`src/rtl/store_narrow_buffer_if.sv`:
```
// Store-path bus: MEM-stage store request side and data-memory drain side.
// Latency and backpressure are set by the store_narrow_buffer that owns the slave modport.
interface store_narrow_buffer_if #(
   parameter int CNT_W = 3
);
   logic             st_valid;
   logic [31:0]      st_addr;
   logic [31:0]      st_data;
   logic [1:0]       st_size;
   logic             st_ready;
   logic             st_misalign;
   logic             mem_valid;
   logic [31:0]      mem_addr;
   logic [31:0]      mem_wdata;
   logic [3:0]       mem_be;
   logic             mem_ready;
   logic             empty;
   logic [CNT_W-1:0] count;

   modport slave (
      input  st_valid, st_addr, st_data, st_size, mem_ready,
      output st_ready, st_misalign, mem_valid, mem_addr, mem_wdata, mem_be, empty, count
   );

   modport master (
      output st_valid, st_addr, st_data, st_size, mem_ready,
      input  st_ready, st_misalign, mem_valid, mem_addr, mem_wdata, mem_be, empty, count
   );
endinterface

```
`src/rtl/store_narrow_buffer.sv`:
```
// Store narrowing plus DEPTH-entry write buffer; optional tail merge under STORE_COALESCE_EN.
// Push to mem_valid takes 1 cycle; st_ready = !full (no bypass), drain holds head until mem_ready.
module store_narrow_buffer #(
   parameter int DEPTH = 4,
   parameter int CNT_W = 3
) (
   input  logic                  i_clk,
   input  logic                  i_rst,
   store_narrow_buffer_if.slave  bus
);
   localparam int PTR_W = $clog2(DEPTH);

   logic [29:0]      r_addr [DEPTH];
   logic [31:0]      r_data [DEPTH];
   logic [3:0]       r_be   [DEPTH];
   logic [PTR_W-1:0] r_wr_ptr;
   logic [PTR_W-1:0] r_rd_ptr;
   logic [CNT_W-1:0] r_count;
   logic             r_misalign;

   logic             w_aligned;
   logic [3:0]       w_be_new;
   logic [31:0]      w_wdata_new;
   logic             w_full;
   logic             w_empty;
   logic             w_push;
   logic             w_pop;
   logic             w_merge;
   logic             w_alloc;

   always_comb begin
      w_aligned   = 1'b0;
      w_be_new    = 4'b1111;
      w_wdata_new = bus.st_data;
      case (bus.st_size)
         2'b00: begin
            w_aligned   = 1'b1;
            w_be_new    = 4'b0001 << bus.st_addr[1:0];
            w_wdata_new = {4{bus.st_data[7:0]}};
         end
         2'b01: begin
            w_aligned   = !bus.st_addr[0];
            w_be_new    = bus.st_addr[1] ? 4'b1100 : 4'b0011;
            w_wdata_new = {2{bus.st_data[15:0]}};
         end
         2'b10: begin
            w_aligned   = (bus.st_addr[1:0] == 2'b00);
         end
         default: begin
            w_aligned   = 1'b0;
         end
      endcase
   end

   assign w_full  = (r_count == CNT_W'(DEPTH));
   assign w_empty = (r_count == '0);
   assign w_push  = bus.st_valid && !w_full && w_aligned;
   assign w_pop   = !w_empty && bus.mem_ready;

`ifdef STORE_COALESCE_EN
   logic [PTR_W-1:0] w_tail_ptr;
   assign w_tail_ptr = r_wr_ptr - 1'b1;
   // count>=2 guarantees the tail is never the head being presented to memory
   assign w_merge    = w_push && (r_count >= CNT_W'(2)) &&
                       (r_addr[w_tail_ptr] == bus.st_addr[31:2]);
`else
   assign w_merge    = 1'b0;
`endif
   assign w_alloc = w_push && !w_merge;

   always_ff @(posedge i_clk) begin
      if (i_rst) begin
         r_wr_ptr   <= '0;
         r_rd_ptr   <= '0;
         r_count    <= '0;
         r_misalign <= 1'b0;
      end else begin
         r_misalign <= bus.st_valid && !w_full && !w_aligned;
         if (w_alloc) r_wr_ptr <= r_wr_ptr + 1'b1;
         if (w_pop)   r_rd_ptr <= r_rd_ptr + 1'b1;
         case ({w_alloc, w_pop})
            2'b10:   r_count <= r_count + 1'b1;
            2'b01:   r_count <= r_count - 1'b1;
            default: r_count <= r_count;
         endcase
      end
   end

   // Storage is never read while empty, so it needs no reset.
   always_ff @(posedge i_clk) begin
      if (w_alloc) begin
         r_addr[r_wr_ptr] <= bus.st_addr[31:2];
         r_data[r_wr_ptr] <= w_wdata_new;
         r_be[r_wr_ptr]   <= w_be_new;
      end
`ifdef STORE_COALESCE_EN
      if (w_merge) begin
         for (int i = 0; i < 4; i++) begin
            if (w_be_new[i]) r_data[w_tail_ptr][8*i +: 8] <= w_wdata_new[8*i +: 8];
         end
         r_be[w_tail_ptr] <= r_be[w_tail_ptr] | w_be_new;
      end
`endif
   end

   assign bus.st_ready    = !w_full;
   assign bus.st_misalign = r_misalign;
   assign bus.mem_valid   = !w_empty;
   assign bus.empty       = w_empty;
   assign bus.count       = r_count;
   assign bus.mem_addr    = w_empty ? 32'h0 : {r_addr[r_rd_ptr], 2'b00};
   assign bus.mem_wdata   = w_empty ? 32'h0 : r_data[r_rd_ptr];
   assign bus.mem_be      = w_empty ? 4'h0  : r_be[r_rd_ptr];
endmodule
```
`src/flat_wrapper.sv`:
```
// flat-port wrapper written by rule: the top's interface ports become plain ports
module store_narrow_buffer_flat 
#(
   parameter int DEPTH = 4,
   parameter int CNT_W = 3
)
  (i_clk, i_rst, bus_st_valid, bus_st_addr, bus_st_data, bus_st_size, bus_mem_ready, bus_st_ready, bus_st_misalign, bus_mem_valid, bus_mem_addr, bus_mem_wdata, bus_mem_be, bus_empty, bus_count);
  store_narrow_buffer_if #(.CNT_W(CNT_W)) bus_i ();
  input  logic i_clk;
  input  logic i_rst;
  input wire logic [$bits(bus_i.st_valid)-1:0] bus_st_valid;
  input wire logic [$bits(bus_i.st_addr)-1:0] bus_st_addr;
  input wire logic [$bits(bus_i.st_data)-1:0] bus_st_data;
  input wire logic [$bits(bus_i.st_size)-1:0] bus_st_size;
  input wire logic [$bits(bus_i.mem_ready)-1:0] bus_mem_ready;
  output wire logic [$bits(bus_i.st_ready)-1:0] bus_st_ready;
  output wire logic [$bits(bus_i.st_misalign)-1:0] bus_st_misalign;
  output wire logic [$bits(bus_i.mem_valid)-1:0] bus_mem_valid;
  output wire logic [$bits(bus_i.mem_addr)-1:0] bus_mem_addr;
  output wire logic [$bits(bus_i.mem_wdata)-1:0] bus_mem_wdata;
  output wire logic [$bits(bus_i.mem_be)-1:0] bus_mem_be;
  output wire logic [$bits(bus_i.empty)-1:0] bus_empty;
  output wire logic [$bits(bus_i.count)-1:0] bus_count;
  assign bus_i.st_valid = bus_st_valid;
  assign bus_i.st_addr = bus_st_addr;
  assign bus_i.st_data = bus_st_data;
  assign bus_i.st_size = bus_st_size;
  assign bus_i.mem_ready = bus_mem_ready;
  assign bus_st_ready = bus_i.st_ready;
  assign bus_st_misalign = bus_i.st_misalign;
  assign bus_mem_valid = bus_i.mem_valid;
  assign bus_mem_addr = bus_i.mem_addr;
  assign bus_mem_wdata = bus_i.mem_wdata;
  assign bus_mem_be = bus_i.mem_be;
  assign bus_empty = bus_i.empty;
  assign bus_count = bus_i.count;
  store_narrow_buffer #(.DEPTH(DEPTH), .CNT_W(CNT_W)) u_core (.i_clk(i_clk), .i_rst(i_rst), .bus(bus_i));
endmodule
```
`config.mk`:
```
export PLATFORM = ihp-sg13g2
export DESIGN_NAME = store_narrow_buffer_flat
export DESIGN_NICKNAME = d
export VERILOG_FILES = /design/src/rtl/store_narrow_buffer_if.sv /design/src/rtl/store_narrow_buffer.sv /design/src/flat_wrapper.sv
export SDC_FILE = /design/constraint.sdc
export NUM_CORES = 1
export LEC_CHECK = 0
export BUFFER_PORTS_ARGS = -buffer_cell sg13g2_buf_2
export CAP_MARGIN = 10
export CORE_ASPECT_RATIO = 1.1
export CORE_MARGIN = 25
export CORE_UTILIZATION = 40
export CTS_CLUSTER_DIAMETER = 40
export DETAILED_ROUTE_END_ITERATION = 7
export SLEW_MARGIN = 20
export SYNTH_ARGS = -nofsm -noshare
export SYNTH_HDL_FRONTEND = slang
export SYNTH_SLANG_ARGS = --single-unit
```
`constraint.sdc`:
```
create_clock -name i_clk -period 2.5 [get_ports i_clk]
set_input_delay 0.5 -clock i_clk [delete_from_list [all_inputs] [get_ports i_clk]]
set_output_delay 0.5 -clock i_clk [all_outputs]
set_load 0.02 [all_outputs]
```
==> results.json, run 1 <==
{
  "grt_max_degree": 17,
  "nWellTaps": 0,
  "synth_comb_area_leader": "multiplexers",
  "power.leakage_nw": 1930,
  "hold_class": "input pin to flop",
  "crit_family": "buffers and inverters",
  "grtUsageTotal": 0.0696,
  "yosysWarningCount": 1,
  "slew_headroom": 0.832,
  "hold_buffers": 0,
  "routed_wl_microns": 45300,
  "place.gp.congestion": 0.496,
  "diodes": 0,
  "detail_route.iter0.violations": 361,
  "rrSetupSlack_ns": 0.80,
  "yosysMostFrequentCell": "mux2_1",
  "layout.nets": 1436,
  "ant_nets": 0,
  "drc": 0,
  "synth-simple-area-share": 0.0408,
  "pwr_density_cell_mw_per_mm2": 534,
  "synth_common_cells": "283 x mux2_1, 274 x dfrbpq_1, 67 x and2_1",
  "routed.top_layer": "Metal4",
  "worstHoldEndpoint": "u_core.bus.count[0]",
  "min_path_cells": 2,
  "status": "finished, violations left",
  "crit_path_top_delay_cell": "mux4_1",
  "coreArea_sq_mm": 0.0575,
  "worst-setup-path-type": "flop to output pin",
  "stdcell_area_sq_mm": 0.0306,
  "period_share": 0.900,
  "seq_area_frac_synth": 0.571,
  "area_growth_pct": 30.1,
  "synthesis.area_sq_mm": 0.0235,
  "timing.rr.start": "u_core.bus.count[0]",
  "worstMarginPinSlew_ns": 0.421,
  "synth.avg_cell_area_sq_um": 27.8,
  "routedLengthmetal2_microns": 25900,
  "synth.distinct_cells": 28,
  "endpoint_kind": "output pin",
  "clock_sinks": 274,
  "violations": "max-fanout violations",
  "cp_cell_sequence": "buf_4, buf_1, mux4_1, and2_1, buf_2",
  "fp.dieW_microns": 281,
  "start_util": 0.409,
  "skew_ns": 0.0104,
  "dr_total_vias": 7696,
  "cp_max_fo": 8,
  "ys_seq_elements": 274,
  "fp.dieArea_sq_mm": 0.0856,
  "synth_top_area_frac": 0.571,
  "fmax_ghz": 0.444,
  "post-route-min-period_ns": 2.25,
  "worstPathArrival_ns": 1.75,
  "numCtsBuffers": 75,
  "clock-root-buffer": "buf_8",
  "grt_pass1_vias": 8693,
  "critPathBufInv": 3,
  "max_stage_delay_ns": 0.32,
  "io_pins": 145,
  "hold_viol_final": 0,
  "dieHeight_microns": 304,
  "fin_cells": 1409,
  "ys.flop_type": "dfrbpq_1",
  "start_kind": "flop",
  "grt_setup_unrepaired": "no",
  "max-vdd-ir-drop_mv": 8.58,
  "via_per_inst": 5.46,
  "required_ns": 2.00,
  "holdWs_ns": 0.284,
  "rows": 66,
  "cts_resized": 0,
  "drtPass1Iterations": 4,
  "setup_viol": 0,
  "route.metal4.wl_microns": 573,
  "muxShareOfSynthArea": 0.325,
  "synth-xor-area-share": 0.00185,
  "clockBufferDepth": 3,
  "syn_inst": 845,
  "grt_pass1_wl_microns": 68000,
  "post-dp-hpwl_microns": 34400,
  "fin_util": 0.532,
  "post-cts-setup-buffers": 0,
  "antenna_found_initial": 0,
  "maxCapViolations": 0,
  "insertion_delay_ns": 0.39,
  "wl_per_cell_microns": 32.2,
  "hp-start": "i_rst",
  "yosysTopAreaCell": "dfrbpq_1",
  "cts_tree": "done",
  "maxSlewViolCount": 0,
  "clk_pin_slew_worst_paths_ns": 0.02,
  "overflow": 0,
  "synth_area_leaders": "dfrbpq_1 57%, mux2_1 22%, mux4_1 11%, and2_1 2.6%, buf_16 1.4%",
  "dpl_cell_area_sq_mm": 0.0265,
  "routed-wl-metal3_microns": 18900,
  "synth_compound_area_frac": 0.0112,
  "r2r_end": "u_core.r_be[2][1]",
  "portBuffers": 142,
  "htreeDepth": 4,
  "place_inst": 1289,
  "final_layout_size_suffix_gt1_frac": 0.191,
  "drv_fanout": 1,
  "ff2ff_path_depth": 7,
  "tns_ns": 0
}
[kinds of logic (layout without fill, tap and decap cells)]
family | count (synthesis) | count (layout)
xor+xnor | 3 | 3
mux | 349 | 349
compound gates | 27 | 27
flops | 274 | 274
other cells | 2 | 276
buf+inv | 81 | 371
simple gates | 109 | 109
[registers in the layout, summed over array words and instances (netlist names), named ones only]
| name | count |
|---|---|
| u_core.bus.count | 3 |
| u_core.bus.st_misalign | 1 |
| u_core.r_addr | 120 |
| u_core.r_be | 16 |
| u_core.r_data | 128 |
| u_core.r_rd_ptr | 2 |
| u_core.r_wr_ptr | 2 |
[routing by layer]
layer | global-route usage | vias up
Metal3 | 0.106 | 62
Metal4 | 0 | 0
Metal5 | 0 | -
Metal1 | - | 4174
Metal2 | 0.180 | 3460
[area by class of cell]
type / instances / area (sq um)
Multi-Input combinational cell: 488 / 8920
Fill cell: 2966 / 26900
Clock buffer: 90 / 3910
Timing Repair Buffer: 243 / 2070
Clock inverter: 30 / 212
Sequential cell: 274 / 13400
Tie cell: 276 / 2000
Inverter: 8 / 43.5
[cells in the final DEF, fill, tap and decap left out, drive strengths merged, types with 3 or more instances in the layout]
cell type	count
buf	333
mux2	283
dfrbpq	274
tiehi	274
and2	67
mux4	66
inv	38
o21ai	12
nor2	11
nor2b	10
a21oi	10
nand2	10
nand3	6
a21o	3
[power breakdown]
group / total (mW) / switching [mW] / internal, mW
clock: 6.90 / 1.86 / 5.04
combinational: 1.75 / 0.687 / 1.07
sequential: 7.68 / 0.359 / 7.32
total: 16.3 / 2.91 / 13.4
[per-stage QoR]
stage | power (mW) | setup WS (ns)
after floorplan | 8.92 | 0.885
after global placement | 9.45 | 0.359
after detailed placement | 9.49 | 0.349
after CTS | 16.4 | 0.129
after global routing | 16.9 | 0.0537
final | 16.3 | 0.249
[worst max path at each step]
| stage | startpoint | endpoint | cells past startpoint | slack, ns |
|---|---|---|---|---|
| after detailed placement | bus_st_size[0] | u_core.r_data[2][1] | 8 | 0.35 |
| final | flop | bus_mem_addr[12] | 5 | 0.25 |
| after CTS | flop | bus_mem_addr[12] | 5 | 0.13 |
| after global routing | flop | bus_mem_addr[12] | 5 | 0.05 |
| after global placement | bus_st_size[1] | u_core.r_data[2][3] | 8 | 0.36 |
| after floorplan | u_core.bus.count[2] | bus_mem_addr[10] | 5 | 0.88 |
Power figures use the tool's default switching activity.
==> run 2, diff against run 1 <==
--- a/config.mk
+++ b/config.mk
@@ -5,12 +5,13 @@
 export SDC_FILE = /design/constraint.sdc
 export NUM_CORES = 1
 export LEC_CHECK = 0
+export ABC_CLOCK_PERIOD_IN_PS = 2500
 export BUFFER_PORTS_ARGS = -buffer_cell sg13g2_buf_2
 export CAP_MARGIN = 10
 export CORE_ASPECT_RATIO = 1.1
 export CORE_MARGIN = 25
-export CORE_UTILIZATION = 40
-export CTS_CLUSTER_DIAMETER = 40
+export CORE_UTILIZATION = 35
+export CTS_CLUSTER_DIAMETER = 100
 export DETAILED_ROUTE_END_ITERATION = 7
 export SLEW_MARGIN = 20
 export SYNTH_ARGS = -nofsm -noshare
==> run 2 against run 1 <==
Net effect:
- utilization shrank 10 points
- wire length decreased by 3.0%
- the run now ends clean
- critical path depth stayed put
- clock-buffer cell count fell by 39
- critical path type unchanged
- worst setup slack improved by 0.098 ns
- combinational power barely moved
- via count decreased by 3.5%
- largest power group unchanged
==> results.json, run 2 (synthesis results as in run 1) <==
{
  "fp.dieArea_sq_mm": 0.0956,
  "antenna_found_initial": 0,
  "portBuffers": 142,
  "fp.dieW_microns": 297,
  "setup_viol": 0,
  "dieHeight_microns": 322,
  "fmax_ghz": 0.464,
  "hold_class": "flop to flop",
  "drv_fanout": 0,
  "mostFrequentLayoutCells": "283 x mux2_1, 274 x dfrbpq_1, 274 x tiehi, 155 x buf_2, 68 x buf_1",
  "maxCapViolations": 0,
  "pwr_density_cell_mw_per_mm2": 472,
  "grtUsagemetal3": 0.0941,
  "coreArea_sq_mm": 0.0661,
  "diodes": 0,
  "dr_total_vias": 7424,
  "final_layout_size_suffix_gt1_frac": 0.164,
  "use_metal4": 0,
  "rows": 71,
  "worst-setup-path-type": "flop to output pin",
  "drtPass1Iterations": 4,
  "power.leakage_nw": 2550,
  "clk_pin_slew_worst_paths_ns": 0.03,
  "clock_sinks": 274,
  "place.gp.congestion": 0.506,
  "overflow": 0,
  "post-dp-hpwl_microns": 34200,
  "stdcell_area_sq_mm": 0.0286,
  "period_share": 0.861,
  "place_inst": 1280,
  "post-cts-setup-buffers": 0,
  "top_register": "u_core.r_data",
  "required_ns": 2.00,
  "insertion_delay_ns": 0.30,
  "cts_resized": 0,
  "fin_cells": 1332,
  "reg_top3": "u_core.r_data: 128 flops, u_core.r_addr: 120 flops, u_core.r_be: 16 flops",
  "via_per_inst": 5.57,
  "dpl_cell_area_sq_mm": 0.0265,
  "grtUsageTotal": 0.0599,
  "area_growth_pct": 21.6,
  "grt.busiest_layer": "Metal2",
  "worstMarginPinSlew_ns": 0.432,
  "slew_headroom": 0.828,
  "grt_pass1_wl_microns": 65100,
  "cts_tree": "done",
  "max-vdd-ir-drop_mv": 5.29,
  "start_kind": "flop",
  "grt_pass1_vias": 8433,
  "hold_buffers": 0,
  "maxSlewViolCount": 0,
  "status": "complete, no violations",
  "numCtsBuffers": 45,
  "routed_wl_microns": 44000,
  "detail_route.iter0.violations": 271,
  "ant_nets": 0,
  "clock-root-buffer": "buf_8",
  "htreeDepth": 3,
  "hold_viol_final": 0,
  "use_metal2": 0.152,
  "start_util": 0.356,
  "layout.nets": 1397,
  "nWellTaps": 0,
  "skew_ns": 0.00562,
  "wl_per_cell_microns": 33.0,
  "largest_reg_flops": 128,
  "cp_max_fo": 7,
  "drc": 0,
  "grt_setup_unrepaired": "no",
  "endpoint_kind": "output pin",
  "tns_ns": 0,
  "io_pins": 145,
  "clockBufferDepth": 3,
  "worstPathArrival_ns": 1.65,
  "post-route-min-period_ns": 2.15,
  "final_common_cell": "mux2_1",
  "grt_max_degree": 9
}
-- run 2: metal layers --
layer,wire (microns),share of wire
Metal2,25000,0.57
Metal4,99,0.0023
Metal3,18900,0.43
Metal5,0,0
-- run 2: worst max-delay path, cell delays in order (launching register included) --
cell	delay [ns]
dfrbpq_1	0.36
buf_4	0.26
buf_2	0.23
mux4_1	0.30
and2_1	0.09
buf_2	0.09
-- run 2: final timing paths --
kind,start,end,slack [ns],cells past startpoint
min,u_core.r_data[3][13],u_core.r_data[3][13],0.31,1
max reg2reg,u_core.bus.count[0],u_core.r_addr[3][12],0.79,6
min reg2reg,u_core.r_data[3][13],u_core.r_data[3][13],0.31,1
max,flop,bus_mem_be[2],0.35,5
-- run 2: layout make-up --
| cell class | count | area [sq um] |
|---|---|---|
| Fill cell | 3784 | 37500 |
| Sequential cell | 274 | 13400 |
| Multi-Input combinational cell | 488 | 8920 |
| Clock buffer | 51 | 2120 |
| Timing Repair Buffer | 234 | 2070 |
| Tie cell | 276 | 2000 |
| Inverter | 8 | 43.5 |
| Clock inverter | 1 | 10.9 |
-- run 2: report_power, final --
group | internal (mW) | switching [mW]
Clock | 2.70 | 1.37
Sequential | 7.31 | 0.350
Combinational | 1.07 | 0.692
Total | 11.1 | 2.41
-- run 2: per-stage QoR --
stage	power [mW]	setup WS, ns	utilization	hold slack, ns
after CTS	13.6	0.265	0.433	0.317
after global placement	9.46	0.394	0.400	0.308
after floorplan	8.92	0.885	-	0.299
final	13.5	0.347	0.433	0.314
after detailed placement	9.50	0.339	0.400	0.309
after global routing	13.9	0.184	0.433	0.320
==> run 3, diff against run 2 <==
--- a/config.mk
+++ b/config.mk
@@ -8,11 +8,15 @@
 export ABC_CLOCK_PERIOD_IN_PS = 2500
 export BUFFER_PORTS_ARGS = -buffer_cell sg13g2_buf_2
 export CAP_MARGIN = 10
+export CELL_PAD_IN_SITES_DETAIL_PLACEMENT = 1
+export CELL_PAD_IN_SITES_GLOBAL_PLACEMENT = 1
 export CORE_ASPECT_RATIO = 1.1
 export CORE_MARGIN = 25
 export CORE_UTILIZATION = 35
 export CTS_CLUSTER_DIAMETER = 100
 export DETAILED_ROUTE_END_ITERATION = 7
+export HOLD_SLACK_MARGIN = 0.03
+export PLACE_DENSITY_LB_ADDON = 0.1
 export SLEW_MARGIN = 20
 export SYNTH_ARGS = -nofsm -noshare
 export SYNTH_HDL_FRONTEND = slang
==> run 3 against run 2 <==
Net effect:
- via count down 0.44%
- non-clock buffer count rose by 4
- fmax is 0.63% higher
- final area decreased by 0.26%
- flip-flop and latch count unchanged
- worst setup slack improved by 0.014 ns
- critical path type unchanged
- utilization shrank 0.11 points
- critical path depth shrank 1
- clock skew is 0.0033 ns higher
- wire length grew 5.3%
- highest routed layer unchanged
- combinational power about the same
- largest cell class unchanged
==> results.json, run 3 (synthesis results as in run 1) <==
{
  "drtPass1Iterations": 4,
  "mostFrequentLayoutCells": "283 x mux2_1, 274 x dfrbpq_1, 274 x tiehi, 152 x buf_2, 82 x buf_1",
  "start_kind": "flop",
  "worstMarginPinSlew_ns": 0.511,
  "final_layout_size_suffix_gt1_frac": 0.154,
  "drc": 0,
  "portBuffers": 142,
  "clk_pin_slew_worst_paths_ns": 0.03,
  "cts_resized": 0,
  "max-vdd-ir-drop_mv": 12.6,
  "tns_ns": 0,
  "start_util": 0.356,
  "largest_reg_flops": 128,
  "wl_per_cell_microns": 34.7,
  "diodes": 0,
  "coreArea_sq_mm": 0.0661,
  "post-dp-hpwl_microns": 35700,
  "ant_nets": 0,
  "hold_buffers": 0,
  "clock_sinks": 274,
  "numCtsBuffers": 44,
  "post-route-min-period_ns": 2.14,
  "reg_top3": "u_core.r_data: 128 flops, u_core.r_addr: 120 flops, u_core.r_be: 16 flops",
  "hp-start": "u_core.r_data[0][18]",
  "cts_tree": "done",
  "top_register": "u_core.r_data",
  "grt_pass1_wl_microns": 68300,
  "post-cts-setup-buffers": 0,
  "slew_headroom": 0.796,
  "routed_wl_microns": 46300,
  "fmax_ghz": 0.467,
  "worst-setup-path-type": "flop to output pin",
  "dpl_cell_area_sq_mm": 0.0264,
  "power.leakage_nw": 2450,
  "endpoint_kind": "output pin",
  "final_common_cell": "mux2_1",
  "overflow": 0,
  "grt_setup_unrepaired": "no",
  "clockBufferDepth": 3,
  "hold_class": "flop to flop",
  "status": "complete, no violations",
  "pwr_density_cell_mw_per_mm2": 470,
  "htreeDepth": 3,
  "dieHeight_microns": 322,
  "stdcell_area_sq_mm": 0.0285,
  "place.gp.congestion": 0.499,
  "rows": 71,
  "nFillCells": 4147,
  "nWellTaps": 0,
  "area_growth_pct": 21.3,
  "dr_total_vias": 7391,
  "cp_max_fo": 8,
  "fp.dieW_microns": 297,
  "maxSlewViolCount": 0,
  "insertion_delay_ns": 0.31,
  "fp.dieArea_sq_mm": 0.0956,
  "antenna_found_initial": 0,
  "skew_ns": 0.00895,
  "io_pins": 145,
  "grt_pass1_vias": 8584,
  "grt_max_degree": 9,
  "clock-root-buffer": "buf_8",
  "maxCapViolations": 0,
  "detail_route.iter0.violations": 202,
  "setup_viol": 0,
  "via_per_inst": 5.54,
  "grtUsageTotal": 0.0634,
  "required_ns": 2.00,
  "drv_fanout": 0,
  "worstPathArrival_ns": 1.64,
  "period_share": 0.856,
  "layout.nets": 1400,
  "timing.rr.start": "u_core.bus.count[0]",
  "hold_viol_final": 0
}
==> run 3: cell types whose count changed in the layout (fill, tap and decap cells not counted), sizes merged <==
cell and change:
inv -1, buf +3
==> run 3: power breakdown <==
part,switching [mW],internal (mW)
Clock,1.34,2.64
Combinational,0.679,1.07
Sequential,0.352,7.31
Total,2.38,11.0
==> run 3: worst max-delay path, stage by stage, from the launching register on <==
cell      delay, ns
dfrbpq_1       0.39
buf_1          0.41
mux4_1         0.35
and2_1         0.09
buf_2          0.09
==> run 3: per-layer routing <==
| metal | global-route usage | part of all wire | wire length, microns |
|---|---|---|---|
| Metal2 | 0.163 | 0.57 | 26500 |
| Metal3 | 0.0979 | 0.43 | 19700 |
| Metal4 | 0 | 0.00054 | 25 |
| Metal5 | 0 | 0 | 0 |
==> run 3: through the flow <==
stage          cells  utilization  hold slack [ns]  worst slack, ns  power [mW]
5_1_grt         1334        0.431            0.325            0.143        13.9
6_report        1334        0.431            0.314            0.360        13.4
3_3_place_gp    1284        0.400            0.308            0.361        9.49
3_5_place_dp    1284        0.400            0.311            0.333        9.51
2_1_floorplan   1119            -            0.299            0.885        8.92
4_1_cts         1334        0.431            0.319            0.241        13.5
==> run 3: path summary, 6_finish.rpt <==
check	to	slack [ns]	cells after the start
hold reg to reg	u_core.r_data[0][18]	0.31	1
setup / recovery	bus_mem_addr[27]	0.36	4
hold / removal	u_core.r_data[0][18]	0.31	1
setup reg to reg	u_core.r_data[1][30]	0.73	7
==> run 3: final cells by class <==
class,instances,area (sq um),share of cell area
clock buffers,50,2070,0.0727
tie cells,276,2000,0.0703
flip-flops and latches,274,13400,0.471
inverters,8,43.5,0.00153
multi-input cells,488,8920,0.313
repair buffers,238,2050,0.0719
